===== src/rtl/hazard_pipe_tracker_pkg.sv =====
// Shared pipeline types for hazard_pipe_tracker: the slot struct and forward-select encoding.
package pipe_pkg;

    localparam int REG_ADDR_W = 2;

    typedef enum logic [1:0] {
        FWD_RF  = 2'b00,
        FWD_MEM = 2'b01,
        FWD_WB  = 2'b10,
        FWD_EX  = 2'b11
    } fwd_e;

    typedef struct packed {
        logic                  valid;
        logic [REG_ADDR_W-1:0] rd;
        logic                  reg_write;
        logic                  mem_read;
    } slot_t;

endpackage


===== src/rtl/hazard_pipe_tracker_slot.sv =====
// One pipeline slot register (EX, MEM or WB) with async reset and a bubble input.
module pipe_slot_reg
    import pipe_pkg::*;
(
    input  logic  clk_i,
    input  logic  rst_n_i,
    input  logic  bubble_i,
    input  slot_t slot_i,
    output slot_t slot_o
);

    slot_t slot_q;

    always_ff @(posedge clk_i or negedge rst_n_i) begin
        if (!rst_n_i) begin
            slot_q <= '0;
        end else if (bubble_i) begin
            slot_q <= '0;
        end else begin
            slot_q <= slot_i;
        end
    end

    assign slot_o = slot_q;

endmodule


===== src/rtl/hazard_pipe_tracker.sv =====
// EX/MEM/WB slot tracker with operand forwarding and register-file write port.
// Optional HPT_STALL_CNT_EN adds a saturating 16-bit stall counter output.
module hazard_pipe_tracker
    import pipe_pkg::*;
#(
    parameter int DATA_W      = 16,
    parameter int IGNORE_REG0 = 0
) (
    input  logic                  clk,
    input  logic                  rst_n,
    input  logic                  id_valid,
    input  logic [REG_ADDR_W-1:0] id_rd,
    input  logic                  id_reg_write,
    input  logic                  id_mem_read,
    input  logic [DATA_W-1:0]     id_rs_data,
    input  logic [DATA_W-1:0]     id_rt_data,
    input  logic [1:0]            forward_a,
    input  logic [1:0]            forward_b,
    input  logic                  stall,
    input  logic                  flush,
    input  logic [DATA_W-1:0]     ex_alu_result,
    input  logic [DATA_W-1:0]     mem_load_data,
    output logic [REG_ADDR_W-1:0] ex_rd,
    output logic [REG_ADDR_W-1:0] mem_rd,
    output logic [REG_ADDR_W-1:0] wb_rd,
    output logic                  ex_reg_write,
    output logic                  mem_reg_write,
    output logic                  wb_reg_write,
    output logic                  ex_mem_read,
    output logic [DATA_W-1:0]     ex_op_a,
    output logic [DATA_W-1:0]     ex_op_b,
    output logic                  rf_we,
    output logic [REG_ADDR_W-1:0] rf_waddr,
    output logic [DATA_W-1:0]     rf_wdata
`ifdef HPT_STALL_CNT_EN
    ,
    output logic [15:0]           stall_count
`endif
);

    slot_t ex_s, mem_s, wb_s, ex_d;
    logic  capture;
    logic  unused_wb_mem_read;
    logic [DATA_W-1:0] op_a_q, op_b_q, op_a_d, op_b_d;
    logic [DATA_W-1:0] mem_res_q, wb_res_q, mem_val;

    function automatic logic [DATA_W-1:0] fwd_sel(
        input logic [1:0]        sel,
        input logic [DATA_W-1:0] rf,
        input logic [DATA_W-1:0] mem,
        input logic [DATA_W-1:0] wb,
        input logic [DATA_W-1:0] ex
    );
        logic [DATA_W-1:0] r;
        r = rf;
        unique case (fwd_e'(sel))
            FWD_RF:  r = rf;
            FWD_MEM: r = mem;
            FWD_WB:  r = wb;
            FWD_EX:  r = ex;
            default: r = rf;
        endcase
        return r;
    endfunction

    assign capture = id_valid & ~stall & ~flush;

    always_comb begin
        ex_d           = '0;
        ex_d.valid     = 1'b1;
        ex_d.rd        = id_rd;
        ex_d.reg_write = id_reg_write
                       & ~((IGNORE_REG0 != 0) && (id_rd == '0));
        ex_d.mem_read  = id_mem_read;
    end

    pipe_slot_reg u_ex (
        .clk_i    (clk),
        .rst_n_i  (rst_n),
        .bubble_i (~capture),
        .slot_i   (ex_d),
        .slot_o   (ex_s)
    );

    pipe_slot_reg u_mem (
        .clk_i    (clk),
        .rst_n_i  (rst_n),
        .bubble_i (1'b0),
        .slot_i   (ex_s),
        .slot_o   (mem_s)
    );

    pipe_slot_reg u_wb (
        .clk_i    (clk),
        .rst_n_i  (rst_n),
        .bubble_i (1'b0),
        .slot_i   (mem_s),
        .slot_o   (wb_s)
    );

    // A load in MEM exposes its returned data instead of the address result.
    assign mem_val = (mem_s.valid & mem_s.mem_read) ? mem_load_data : mem_res_q;

    assign op_a_d = fwd_sel(forward_a, id_rs_data, mem_val, wb_res_q, ex_alu_result);
    assign op_b_d = fwd_sel(forward_b, id_rt_data, mem_val, wb_res_q, ex_alu_result);

    always_ff @(posedge clk or negedge rst_n) begin
        if (!rst_n) begin
            op_a_q    <= '0;
            op_b_q    <= '0;
            mem_res_q <= '0;
            wb_res_q  <= '0;
        end else begin
            if (capture) begin
                op_a_q <= op_a_d;
                op_b_q <= op_b_d;
            end
            mem_res_q <= ex_alu_result;
            wb_res_q  <= mem_val;
        end
    end

`ifdef HPT_STALL_CNT_EN
    logic [15:0] stall_cnt_q;

    always_ff @(posedge clk or negedge rst_n) begin
        if (!rst_n) begin
            stall_cnt_q <= '0;
        end else if (stall && (stall_cnt_q != 16'hFFFF)) begin
            stall_cnt_q <= stall_cnt_q + 16'd1;
        end
    end

    assign stall_count = stall_cnt_q;
`endif

    assign ex_rd         = ex_s.rd;
    assign mem_rd        = mem_s.rd;
    assign wb_rd         = wb_s.rd;
    assign ex_reg_write  = ex_s.valid & ex_s.reg_write;
    assign mem_reg_write = mem_s.valid & mem_s.reg_write;
    assign wb_reg_write  = wb_s.valid & wb_s.reg_write;
    assign ex_mem_read   = ex_s.valid & ex_s.mem_read;
    assign ex_op_a       = op_a_q;
    assign ex_op_b       = op_b_q;
    assign rf_we         = wb_s.valid & wb_s.reg_write;
    assign rf_waddr      = wb_s.rd;
    assign rf_wdata      = wb_res_q;

    assign unused_wb_mem_read = wb_s.mem_read;

endmodule

===== config.mk =====
export PLATFORM = ihp-sg13g2
export DESIGN_NAME = hazard_pipe_tracker
export DESIGN_NICKNAME = d
export VERILOG_FILES = /design/src/rtl/hazard_pipe_tracker_pkg.sv /design/src/rtl/hazard_pipe_tracker_slot.sv /design/src/rtl/hazard_pipe_tracker.sv
export SDC_FILE = /design/constraint.sdc
export NUM_CORES = 1
export LEC_CHECK = 0
export ABC_AREA = 1
export BUFFER_PORTS_ARGS = -buffer_cell sg13g2_buf_4
export CAP_MARGIN = 30
export CORE_MARGIN = 25
export CORE_UTILIZATION = 43
export CTS_CLUSTER_SIZE = 4
export DETAILED_ROUTE_END_ITERATION = 10
export PLACE_DENSITY = 0.84
export SLEW_MARGIN = 30
export SYNTH_ARGS = -nofsm -noshare
export SYNTH_HDL_FRONTEND = slang
export SYNTH_SLANG_ARGS = --single-unit

===== constraint.sdc =====
create_clock -name clk -period 0.8 [get_ports clk]
set_input_delay 0.04 -clock clk [delete_from_list [all_inputs] [get_ports clk]]
set_output_delay 0.04 -clock clk [all_outputs]
set_load 0.01 [all_outputs]

==> out/qor.log, run 1 <==
[cells_and_area] Inserted Diodes 0
[clocking] largest buffer count on any clock path 2
[cells_and_area] Final Net Count 796
[die] number of core rows 34
[sta] unrepaired setup endpoints after global routing yes
[critical_path] Worst Path Required 1.02 ns
[clocking] Clock Sink Count 78
[global_route] number of antenna violations at the first check in global routing 0
[drt] ratio of routed vias to standard cells 5.86
[sta] final hold violation count 0
[power_and_ir_drop] total power of the final layout 9960 uW
[sta] endpoints failing setup 16
[drt] post-DR wirelength/cell 29.9 microns
[placement] Post-DP HPWL 16700 microns
[drt] via count 4216
[sta] peak clock frequency supported by timing 1.19 GHz
[yosys] total nets after synthesis 552
[critical_path] kind of launch point of the worst setup path flop
[die] placeable core region 16700 sq um
[sta] Final Skew 0.00864 ns
[sta] pins over their fanout limit 1
[yosys] cells after synthesis 475
[min_path] Tightest Hold Check Type input pin to flop
[yosys] portion of netlist area occupied by mux cells 0%
[drt] count of routing violations after the opening detailed-route iteration 301
[critical_path] Reg2Reg Launch Point u_mem.slot_o[4]$_DFF_PN0_
[die] total die area 32500 sq um
[yosys] sequential area share after synthesis 52.3%
[clocking] clock tree from TritonCTS done
[sta] Final Worst Setup Slack -0.0433 ns
[cells_and_area] fraction of final layout cells with drive strength greater than 1 30.2%
[clocking] Inserted Clock Buffers 17
[drt] post-detailed-routing wire length 21500 microns
[power_and_ir_drop] cell area power density 905 nW/um^2
[yosys] share of the synthesized area in the top cell type 52.3%
[sta] Period Utilization, post-route 105%
[global_route] number of global-route vias before repair 4289
[die] Chip Width 180 microns
[critical_path] arrival time of the worst setup path 1.06 ns
[critical_path] Critical Setup Path Class flop to flop
[global_route] remaining global-route overflow 0
[yosys] Post-synth top cells 100 x nand2_1, 96 x nand3_1, 78 x dfrbpq_1, 64 x nor2_1, 32 x a21oi_1
[yosys] register bit count reported by yosys 78
[drt] Initial DRT Pass Iterations 4
[yosys] xor-xnor portion of the synthesized cell area 0%
[yosys] count of different cell masters after synthesis 18
[yosys] predominant post-synthesis flop cell dfrbpq_1
[min_path] beginning of the worst hold path id_rt_data[2]
[global_route] Total Routing Usage GR 8.80%
[yosys] cell type contributing the most total cell area after synthesis dfrbpq_1
[drt] antenna-violating nets left 0
[run] max capacitance violation total 0
[sta] worst max-slew margin expressed relative to the limit 91.0%
[critical_path] capturing element type of the critical path flop
[clocking] Clk pin slew, worst setup/hold paths 0.03 ns
[yosys] netlist area before placement 7300 sq um
[yosys] area fraction in compound gates after synthesis 3.98%
[drt] post-route DRC violation count 0
[cells_and_area] core occupancy in the finished layout 66.1%
[sta] Worst Tran Pin Value 0.226 ns
[yosys] post-synthesis share of cell area spent on and, or, nand and nor gates 36.4%
[clocking] deepest level of the CTS H-tree 4
[critical_path] CP Launch Point u_mem.slot_o[4]$_DFF_PN0_
[power_and_ir_drop] maximum resistive drop on vdd 10.2 mV
[yosys] largest family of logic cells by synthesized area simple AND/OR/NAND/NOR gates
[outcome] result of the run finished with violations
[clocking] worst skew pair latency 0.34 ns
[power_and_ir_drop] leakage power 0.460 uW
[sta] post-layout min period 0.843 ns
[placement] Port Buffer Count 137
[yosys] post-synthesis area per instance 15.4 sq um
[sta] Max Transition Viols Final 0
[die] starting density of the core 43.8%
[global_route] global-route wire length before repair 32000 microns
[die] number of well taps 0
[global_route] largest net degree at the start of global routing 17
[cells_and_area] synthesis-to-finish area growth 50.7%
[placement] placer's final routability congestion estimate 0.574
[die] Die Ht 180 microns
[critical_path] largest fanout of any net on the critical path 8
[clocking] library cell used as clock root buffer buf_4
[sta] Setup TNS -0.184 ns
[yosys] count leader, synth nand2_1
[die] count of pins on the block boundary 138
[outcome] violations in the final reports fanout limit, setup timing
[yosys] top cells by area in the synthesized netlist dfrbpq_1 52%, nand3_1 12%, nand2_1 9.9%
[yosys] warnings from Yosys 1
==> power by group <==
| group | switching (uW) | internal, uW |
|---|---|---|
| registers | 171 | 5650 |
| clock network | 1010 | 1510 |
| logic | 686 | 929 |
==> cell usage in the layout, fill, tap and decap left out <==
cell           Yosys  layout
a21oi_1           32      31
a21oi_2            0       1
and2_1            16      16
buf_1             14      37
buf_2             13      19
buf_4              3     139
buf_8              9      33
dfrbpq_1          78      73
dfrbpq_2           0       5
dlygate4sd3_1      0      53
inv_1              6       4
inv_2              0       3
inv_4              2       3
nand2_1          100      96
nand2_2            1       5
nand2b_1          16      12
nand2b_2           0       4
nand3_1           96      96
nand3b_1          16      16
nor2_1            64      64
nor2_2             4       4
nor2b_1            4       4
nor3_2             1       1
==> cell families after synthesis <==
| logic type | Yosys count |
|---|---|
| DFF | 78 |
| buffers and inverters | 47 |
| AOI/OAI and AO/OA | 32 |
| and+or+nand+nor | 318 |
==> final timing paths <==
kind	end	slack [ns]	cells after the start
worst max register to register	ex_op_b[6]$_DFFE_PN0P_	-0.04	4
min in group asynchronous	ex_op_b[10]$_DFFE_PN0P_	0.38	3
worst min register to register	u_mem.slot_o[3]$_DFF_PN0_	0.21	0
worst max-delay path	ex_op_b[6]$_DFFE_PN0P_	-0.04	4
max in group asynchronous	u_mem.slot_o[4]$_DFF_PN0_	0.18	4
worst min-delay path	ex_op_b[2]$_DFFE_PN0P_	0.008	5
==> layout make-up <==
| class | count | area [sq um] |
|---|---|---|
| Clock inverter | 2 | 10.9 |
| Inverter | 8 | 65.3 |
| Sequential cell | 78 | 3830 |
| Clock buffer | 17 | 392 |
| Timing Repair Buffer | 264 | 3710 |
| Multi-Input combinational cell | 350 | 2990 |
| Fill cell | 795 | 5650 |
==> worst max-delay path: stages (launching register included) <==
cell	delay [ns]
dfrbpq_2	0.22
buf_2	0.17
nand3b_1	0.17
nand3_1	0.09
a21oi_1	0.07
==> registers in the layout, summed over array words and instances (netlist names) <==
signal	count
ex_op_a	16
ex_op_b	16
mem_res_q	16
rf_wdata	16
u_ex.slot_o	5
u_mem.slot_o	5
u_wb.slot_o	4
==> stage by stage <==
| stage | cells | hold slack (ns) | setup slack, ns | cell area, sq um |
|---|---|---|---|---|
| 6_report | 719 | 0.00845 | -0.0433 | 11000 |
| 2_1_floorplan | 475 | 0.0722 | 0.0291 | 7300 |
| 5_1_grt | 719 | 0.00839 | -0.113 | 11000 |
| 3_3_place_gp | 643 | 0.139 | -0.0300 | 9560 |
| 4_1_cts | 710 | 0.000369 | -0.0290 | 10800 |
| 3_5_place_dp | 643 | 0.140 | -0.0590 | 9560 |
==> timing repair <==
item,4_1_cts,5_1_grt
setup buffers,1,3
pin swaps,1,26
resized for setup,11,19
setup endpoints to repair,24,45
hold endpoints to repair,47,12
hold buffers,47,6
==> routing by layer <==
| layer | track usage, % | wire (microns) |
|---|---|---|
| Metal2 | 21.5 | 11000 |
| Metal3 | 14.2 | 9700 |
| Metal4 | 0.216 | 833 |
| Metal5 | 0 | 3 |
(Power assumes the default switching activity.)
==> inputs of run 2 (changes only) <==
--- a/config.mk
+++ b/config.mk
@@ -10,9 +10,10 @@
 export CAP_MARGIN = 30
 export CORE_MARGIN = 25
 export CORE_UTILIZATION = 43
-export CTS_CLUSTER_SIZE = 4
+export CTS_CLUSTER_SIZE = 5
 export DETAILED_ROUTE_END_ITERATION = 10
 export PLACE_DENSITY = 0.84
+export SKIP_LAST_GASP = 1
 export SLEW_MARGIN = 30
 export SYNTH_ARGS = -nofsm -noshare
 export SYNTH_HDL_FRONTEND = slang
==> run 2 against run 1 <==
  * The flow still finishes with violations (fanout limit, setup timing)
  * Cell count did not move
  * Combinational power barely moved
  * Total power barely moved
  * Critical path depth did not move
  * Non-clock buffer count did not move
  * Sequential power barely moved
  * Count of clock-buffer cells in the layout did not move
  * Core utilization barely moved
  * Sequential share of layout area barely moved
  * Worst setup slack improved by 0.014 ns
  * Clock power barely moved
==> out/qor.log, run 2 (synthesis gave the netlist of run 1 again) <==
[global_route] largest net degree at the start of global routing 17 [unchanged]
[clocking] Inserted Clock Buffers 17 [unchanged]
[drt] post-DR wirelength/cell 29.8 microns [-0.20%]
[die] Die Ht 180 microns [unchanged]
[placement] Port Buffer Count 137 [unchanged]
[cells_and_area] number of fillers in the final layout 793 [-0.25%]
[cells_and_area] commonest non-fill, non-tap cells in the layout 141 x buf_4, 96 x nand2_1, 96 x nand3_1
[power_and_ir_drop] internal power consumption 8090 uW [about the same]
[die] placeable core region 16700 sq um [unchanged]
[sta] pins over their fanout limit 1 [unchanged]
[critical_path] Worst Path Required 1.03 ns [about the same]
[power_and_ir_drop] total net switching power 1860 uW [-0.34%]
[drt] count of routing violations after the opening detailed-route iteration 356 [+18%]
[drt] Initial DRT Pass Iterations 4 [unchanged]
[sta] peak clock frequency supported by timing 1.21 GHz [+1.6%]
[drt] post-route DRC violation count 0 [unchanged]
[cells_and_area] fraction of final layout cells with drive strength greater than 1 30.2% [unchanged]
[power_and_ir_drop] sequential power share 58.5% [about the same]
[critical_path] kind of launch point of the worst setup path flop
[cells_and_area] area used by sequential logic in the layout 3830 sq um [unchanged]
[sta] final hold violation count 0 [unchanged]
[cells_and_area] footprint of the multi-input gates 2990 sq um [unchanged]
[global_route] number of global-route vias before repair 4289 [unchanged]
[sta] smallest hold slack 0.00134 ns [-0.00711 ns]
[power_and_ir_drop] maximum resistive drop on vdd 10.3 mV [+0.81%]
[critical_path] Critical Setup Path Class flop to flop
[placement] placer's final routability congestion estimate 0.574 [unchanged]
[sta] Final Skew 0.00941 ns [+0.000765 ns]
[sta] endpoints failing setup 8 [-8]
[drt] routed length on Metal3 9690 microns [-0.15%]
[power_and_ir_drop] clock share of power 25.3% [about the same]
[cells_and_area] most common library cell in the layout ignoring fill and taps buf_4
[die] Chip Width 180 microns [unchanged]
[min_path] Tightest Hold Check Type input pin to flop
[die] count of pins on the block boundary 138 [unchanged]
[drt] via count 4162 [-1.3%]
[critical_path] capturing element type of the critical path flop
[cells_and_area] count of placed standard cells in the final layout, fillers left out 719 [unchanged]
[sta] Max Transition Viols Final 0 [unchanged]
[power_and_ir_drop] fraction of power consumed by combinational cells 16.2% [about the same]
[global_route] remaining global-route overflow 0 [unchanged]
[power_and_ir_drop] leakage power 0.460 uW [+0.15%]
[sta] Worst Tran Pin Value 0.230 ns [+0.00435 ns]
[power_and_ir_drop] switching part of the total 18.7% [-0.052 points]
[outcome] violations in the final reports fanout limit, setup timing
[clocking] Clock Sink Count 78 [unchanged]
[sta] unrepaired setup endpoints after global routing yes
[critical_path] largest fanout of any net on the critical path 8 [unchanged]
[cells_and_area] Final Net Count 796 [unchanged]
[critical_path] arrival time of the worst setup path 1.06 ns [about the same]
[drt] WL Metal2 11000 microns [+0.30%]
[global_route] global-route wire length before repair 32000 microns [unchanged]
[sta] worst max-slew margin expressed relative to the limit 90.8% [-0.17 points]
[drt] antenna-violating nets left 0 [unchanged]
[power_and_ir_drop] cell area power density 905 nW/um^2 [about the same]
[clocking] library cell used as clock root buffer buf_4
[placement] Post-DP HPWL 16700 microns [unchanged]
[die] total die area 32500 sq um [unchanged]
[clocking] clock tree from TritonCTS done
[sta] Period Utilization, post-route 104% [-1.7 points]
[clocking] deepest level of the CTS H-tree 4 [unchanged]
[die] number of core rows 34 [unchanged]
[die] starting density of the core 43.8% [unchanged]
[die] number of well taps 0 [unchanged]
[clocking] Clk pin slew, worst setup/hold paths 0.03 ns [about the same]
[clocking] largest buffer count on any clock path 2 [unchanged]
[global_route] Total Routing Usage GR 8.80% [unchanged]
[placement] placed instance count 643 [unchanged]
[outcome] result of the run finished with violations
[drt] Metal4 Routed Length 746 microns [-10%]
[drt] ratio of routed vias to standard cells 5.79 [-1.3%]
[drt] post-detailed-routing wire length 21400 microns [-0.20%]
[clocking] worst skew pair latency 0.34 ns [about the same]
[placement] worst slack at placement -0.0590 ns [unchanged]
[cells_and_area] Inserted Diodes 0 [unchanged]
[sta] Final Worst Setup Slack -0.0297 ns [+0.0135 ns]
[sta] post-layout min period 0.830 ns [-0.0135 ns]
[run] max capacitance violation total 0 [unchanged]
[cells_and_area] synthesis-to-finish area growth 50.6% [about the same]
[global_route] number of antenna violations at the first check in global routing 0 [unchanged]
## run 2: cell types whose count changed in the layout (fill, tap and decap cells not counted)
cell / change
buf_4: +2
buf_8: -1
buf_2: -1
## run 2: path summary, 6_finish.rpt
| check | start | endpoint | slack (ns) | depth (start not counted) |
|---|---|---|---|---|
| worst max-delay path | u_mem.slot_o[4]$_DFF_PN0_ | rf_wdata[13]$_DFF_PN0_ | -0.03 | 4 |
| worst min-delay path | id_rt_data[2] | ex_op_b[2]$_DFFE_PN0P_ | 0.001 | 5 |
| worst max register to register | u_mem.slot_o[4]$_DFF_PN0_ | rf_wdata[13]$_DFF_PN0_ | -0.03 | 4 |
| worst min register to register | u_ex.slot_o[3]$_DFF_PN0_ | u_mem.slot_o[3]$_DFF_PN0_ | 0.21 | 0 |
| max in group asynchronous | rst_n | u_mem.slot_o[4]$_DFF_PN0_ | 0.17 | 4 |
| min in group asynchronous | rst_n | ex_op_b[12]$_DFFE_PN0P_ | 0.38 | 3 |
## run 2: timing repair
action	in CTS	in global routing
setup endpoints to repair	24	45
hold endpoints to repair	47	12
pin swaps	0	10
setup buffers	1	3
hold buffers	47	6
resized for setup	10	20
## run 2: critical path, stage by stage, from the launching register on
cell and delay [ns]:
dfrbpq_2 0.22, buf_2 0.16, nand3b_1 0.16, buf_1 0.11, and2_1 0.07
## run 2: per-stage QoR
step,instance area (sq um),setup TNS [ns],util [%],power [uW]
final,11000,-0.111,66.0,9950
after global routing,11000,-1.88,66.0,10300
after CTS,10800,-0.0780,64.7,9970
after detailed placement,9560,-0.798,57.4,7290
after global placement,9560,-0.193,57.4,7250
after floorplan,7300,0,-,6330
## run 2: layout make-up
cell class / instances / share of cell area, %
clock buffers: 17 / 3.56
inverters: 8 / 0.594
repair buffers: 264 / 33.7
flip-flops and latches: 78 / 34.8
multi-input cells: 350 / 27.2
clock inverters: 2 / 0.0990
## run 2: layer usage
layer | vias to the layer above | track usage, % | part of all wire (%)
Metal5 | - | 0 | 0.13
Metal1 | 2109 | - | -
Metal3 | 133 | 14.2 | 45
Metal4 | 2 | 0.216 | 3.5
Metal2 | 1918 | 21.5 | 51
## run 2: power groups by stage
| stage | clock network [uW] | logic, uW | registers, uW |
|---|---|---|---|
| detailed placement | 0 | 1440 | 5860 |
| finish | 2520 | 1620 | 5820 |
| global route | 2710 | 1750 | 5850 |
| global placement | 0 | 1400 | 5850 |
| CTS | 2560 | 1590 | 5820 |
| floorplan | 0 | 461 | 5870 |
==> inputs of run 3 (changes only) <==
--- a/config.mk
+++ b/config.mk
@@ -12,6 +12,7 @@
 export CORE_UTILIZATION = 43
 export CTS_CLUSTER_SIZE = 5
 export DETAILED_ROUTE_END_ITERATION = 10
+export GPL_TIMING_DRIVEN = 0
 export PLACE_DENSITY = 0.84
 export SKIP_LAST_GASP = 1
 export SLEW_MARGIN = 30
==> run 3 against run 2 <==
  * The run still ends with fanout limit, setup timing unresolved
  * Non-clock buffer count rose by 15
  * Clock power increased by 2%
  * Via count up 3.8%
  * Global-route usage rose by 0.61 points
  * Critical endpoint is now ex_op_a[11]$_DFFE_PN0P_
==> out/qor.log, run 3 (synthesis gave the netlist of run 1 again) <==
[critical_path] Worst path slowest cell dfrbpq_2
[clocking] largest buffer count on any clock path 2 [unchanged]
[sta] Period Utilization, post-route 111% [+7.4 points]
[cells_and_area] Final Net Count 811 [+1.9%]
[die] Chip Width 180 microns [unchanged]
[critical_path] largest fanout of any net on the critical path 8 [unchanged]
[critical_path] most numerous cell on the critical path buf_8
[critical_path] Worst Path Required 1.01 ns [-0.02 ns]
[cells_and_area] fraction of final layout cells with drive strength greater than 1 28.3% [-1.8 points]
[cells_and_area] most common library cell in the layout ignoring fill and taps buf_4
[clocking] Inserted Clock Buffers 17 [unchanged]
[sta] post-layout min period 0.889 ns [+0.0589 ns]
[clocking] worst skew pair latency 0.34 ns [about the same]
[sta] peak clock frequency supported by timing 1.13 GHz [-6.6%]
[min_path] Tightest Hold Check Type input pin to flop
[cells_and_area] Inserted Diodes 0 [unchanged]
[die] number of well taps 0 [unchanged]
[sta] unrepaired setup endpoints after global routing yes
[cells_and_area] core occupancy in the finished layout 66.6% [+0.57 points]
[global_route] largest net degree at the start of global routing 17 [unchanged]
[sta] Worst Tran Pin Value 0.236 ns [+0.00582 ns]
[die] placeable core region 16700 sq um [unchanged]
[die] starting density of the core 43.8% [unchanged]
[outcome] result of the run finished with violations
[sta] Max Transition Viols Final 0 [unchanged]
[global_route] number of global-route vias before repair 4309 [+0.47%]
[critical_path] capturing element type of the critical path flop
[critical_path] critical-path cell list buf_8, nand2_2, buf_8, buf_16, nand2b_1, nand3_1, a21oi_2
[critical_path] kind of launch point of the worst setup path flop
[drt] antenna-violating nets left 0 [unchanged]
[critical_path] Crit path largest cell delay 0.19 ns [-0.03 ns]
[placement] placer's final routability congestion estimate 0.571 [-0.56%]
[global_route] Total Routing Usage GR 9.41% [+0.61 points]
[clocking] Clk pin slew, worst setup/hold paths 0.03 ns [about the same]
[drt] post-DR wirelength/cell 31.3 microns [+4.8%]
[die] total die area 32500 sq um [unchanged]
[die] Die Ht 180 microns [unchanged]
[clocking] clock tree from TritonCTS done
[drt] post-detailed-routing wire length 22900 microns [+7.0%]
[placement] Port Buffer Count 133 [-2.9%]
[die] number of core rows 34 [unchanged]
[drt] count of routing violations after the opening detailed-route iteration 262 [-26%]
[sta] smallest hold slack 0.00596 ns [+0.00462 ns]
[sta] worst max-slew margin expressed relative to the limit 90.6% [-0.23 points]
[outcome] violations in the final reports fanout limit, setup timing
[drt] via count 4322 [+3.8%]
[drt] ratio of routed vias to standard cells 5.89 [+1.7%]
[clocking] deepest level of the CTS H-tree 4 [unchanged]
[drt] Initial DRT Pass Iterations 5 [+1]
[sta] pins over their fanout limit 1 [unchanged]
[cells_and_area] synthesis-to-finish area growth 51.9%
[drt] post-route DRC violation count 0 [unchanged]
[placement] Post-DP HPWL 18300 microns [+9.3%]
[power_and_ir_drop] maximum resistive drop on vdd 14.2 mV [+38%]
[global_route] remaining global-route overflow 0 [unchanged]
[power_and_ir_drop] cell area power density 901 nW/um^2 [-0.40%]
[clocking] Clock Sink Count 78 [unchanged]
[sta] Final Skew 0.00240 ns [-0.00700 ns]
[sta] endpoints failing setup 39 [+31]
[global_route] global-route wire length before repair 33700 microns [+5.2%]
[sta] final hold violation count 0 [unchanged]
[power_and_ir_drop] leakage power 0.451 uW [-2.0%]
[cells_and_area] commonest non-fill, non-tap cells in the layout 136 x buf_4, 99 x nand2_1, 96 x nand3_1
[clocking] library cell used as clock root buffer buf_4
[sta] Final Worst Setup Slack -0.0886 ns [-0.0589 ns]
[critical_path] Critical Setup Path Class flop to flop
[die] count of pins on the block boundary 138 [unchanged]
[run] max capacitance violation total 0 [unchanged]
[global_route] number of antenna violations at the first check in global routing 0 [unchanged]
[critical_path] arrival time of the worst setup path 1.10 ns [+0.04 ns]
[sta] Setup TNS -2.07 ns [-1.96 ns]
run 3: area by class of cell:
| cell class | instances | area [sq um] |
|---|---|---|
| Buffer | 38 | 528 |
| Clock buffer | 17 | 392 |
| Clock inverter | 2 | 10.9 |
| Fill cell | 802 | 5560 |
| Inverter | 8 | 56.2 |
| Multi-Input combinational cell | 350 | 3000 |
| Sequential cell | 78 | 3820 |
| Timing Repair Buffer | 241 | 3280 |
run 3: critical path: cells and delay by family (launching register included):
kind / cells / cell delay, ns
buffers and inverters: 3 / 0.26
AND/OR/NAND/NOR: 3 / 0.22
flip-flops: 1 / 0.19
AO/OA/AOI/OAI: 1 / 0.09
run 3: path summary, 6_finish.rpt:
kind | startpoint | to | slack, ns | cells past startpoint
worst max-delay path | u_mem.slot_o[4]$_DFF_PN0_ | ex_op_a[11]$_DFFE_PN0P_ | -0.09 | 7
worst min-delay path | id_rt_data[9] | ex_op_b[9]$_DFFE_PN0P_ | 0.006 | 5
worst max register to register | u_mem.slot_o[4]$_DFF_PN0_ | ex_op_a[11]$_DFFE_PN0P_ | -0.09 | 7
worst min register to register | u_ex.slot_o[3]$_DFF_PN0_ | u_mem.slot_o[3]$_DFF_PN0_ | 0.20 | 0
max in group asynchronous | rst_n | mem_res_q[1]$_DFF_PN0_ | 0.17 | 4
min in group asynchronous | rst_n | u_wb.slot_o[4]$_DFF_PN0_ | 0.09 | 2
run 3: repair_timing:
action / in CTS / in global routing
setup buffers: 13 / 8
hold buffers: 46 / 2
endpoints found under the setup margin: 51 / 51
endpoints found under the hold margin: 46 / 2
pin swaps: 42 / 36
resized for setup: 28 / 17
run 3: metrics by stage:
step	setup slack [ns]	instance area (sq um)	instances	power [uW]
after floorplan	0.0291	7300	475	6330
after global placement	-0.131	9230	608	7190
after detailed placement	-0.608	9520	648	7280
after CTS	-0.130	10900	725	10000
after global routing	-0.140	11100	734	10300
final	-0.0886	11100	734	10000
run 3: layer usage:
metal / track usage (%) / wire length (microns) / vias up
Metal1: - / - / 2140
Metal5: 0 / 25 / -
Metal3: 14.8 / 10300 / 172
Metal2: 23.4 / 11600 / 2008
Metal4: 0.392 / 987 / 2
run 3: report_power, final:
part / internal, uW / switching [uW]
clock network: 1510 / 1040
logic: 925 / 723
registers: 5640 / 151
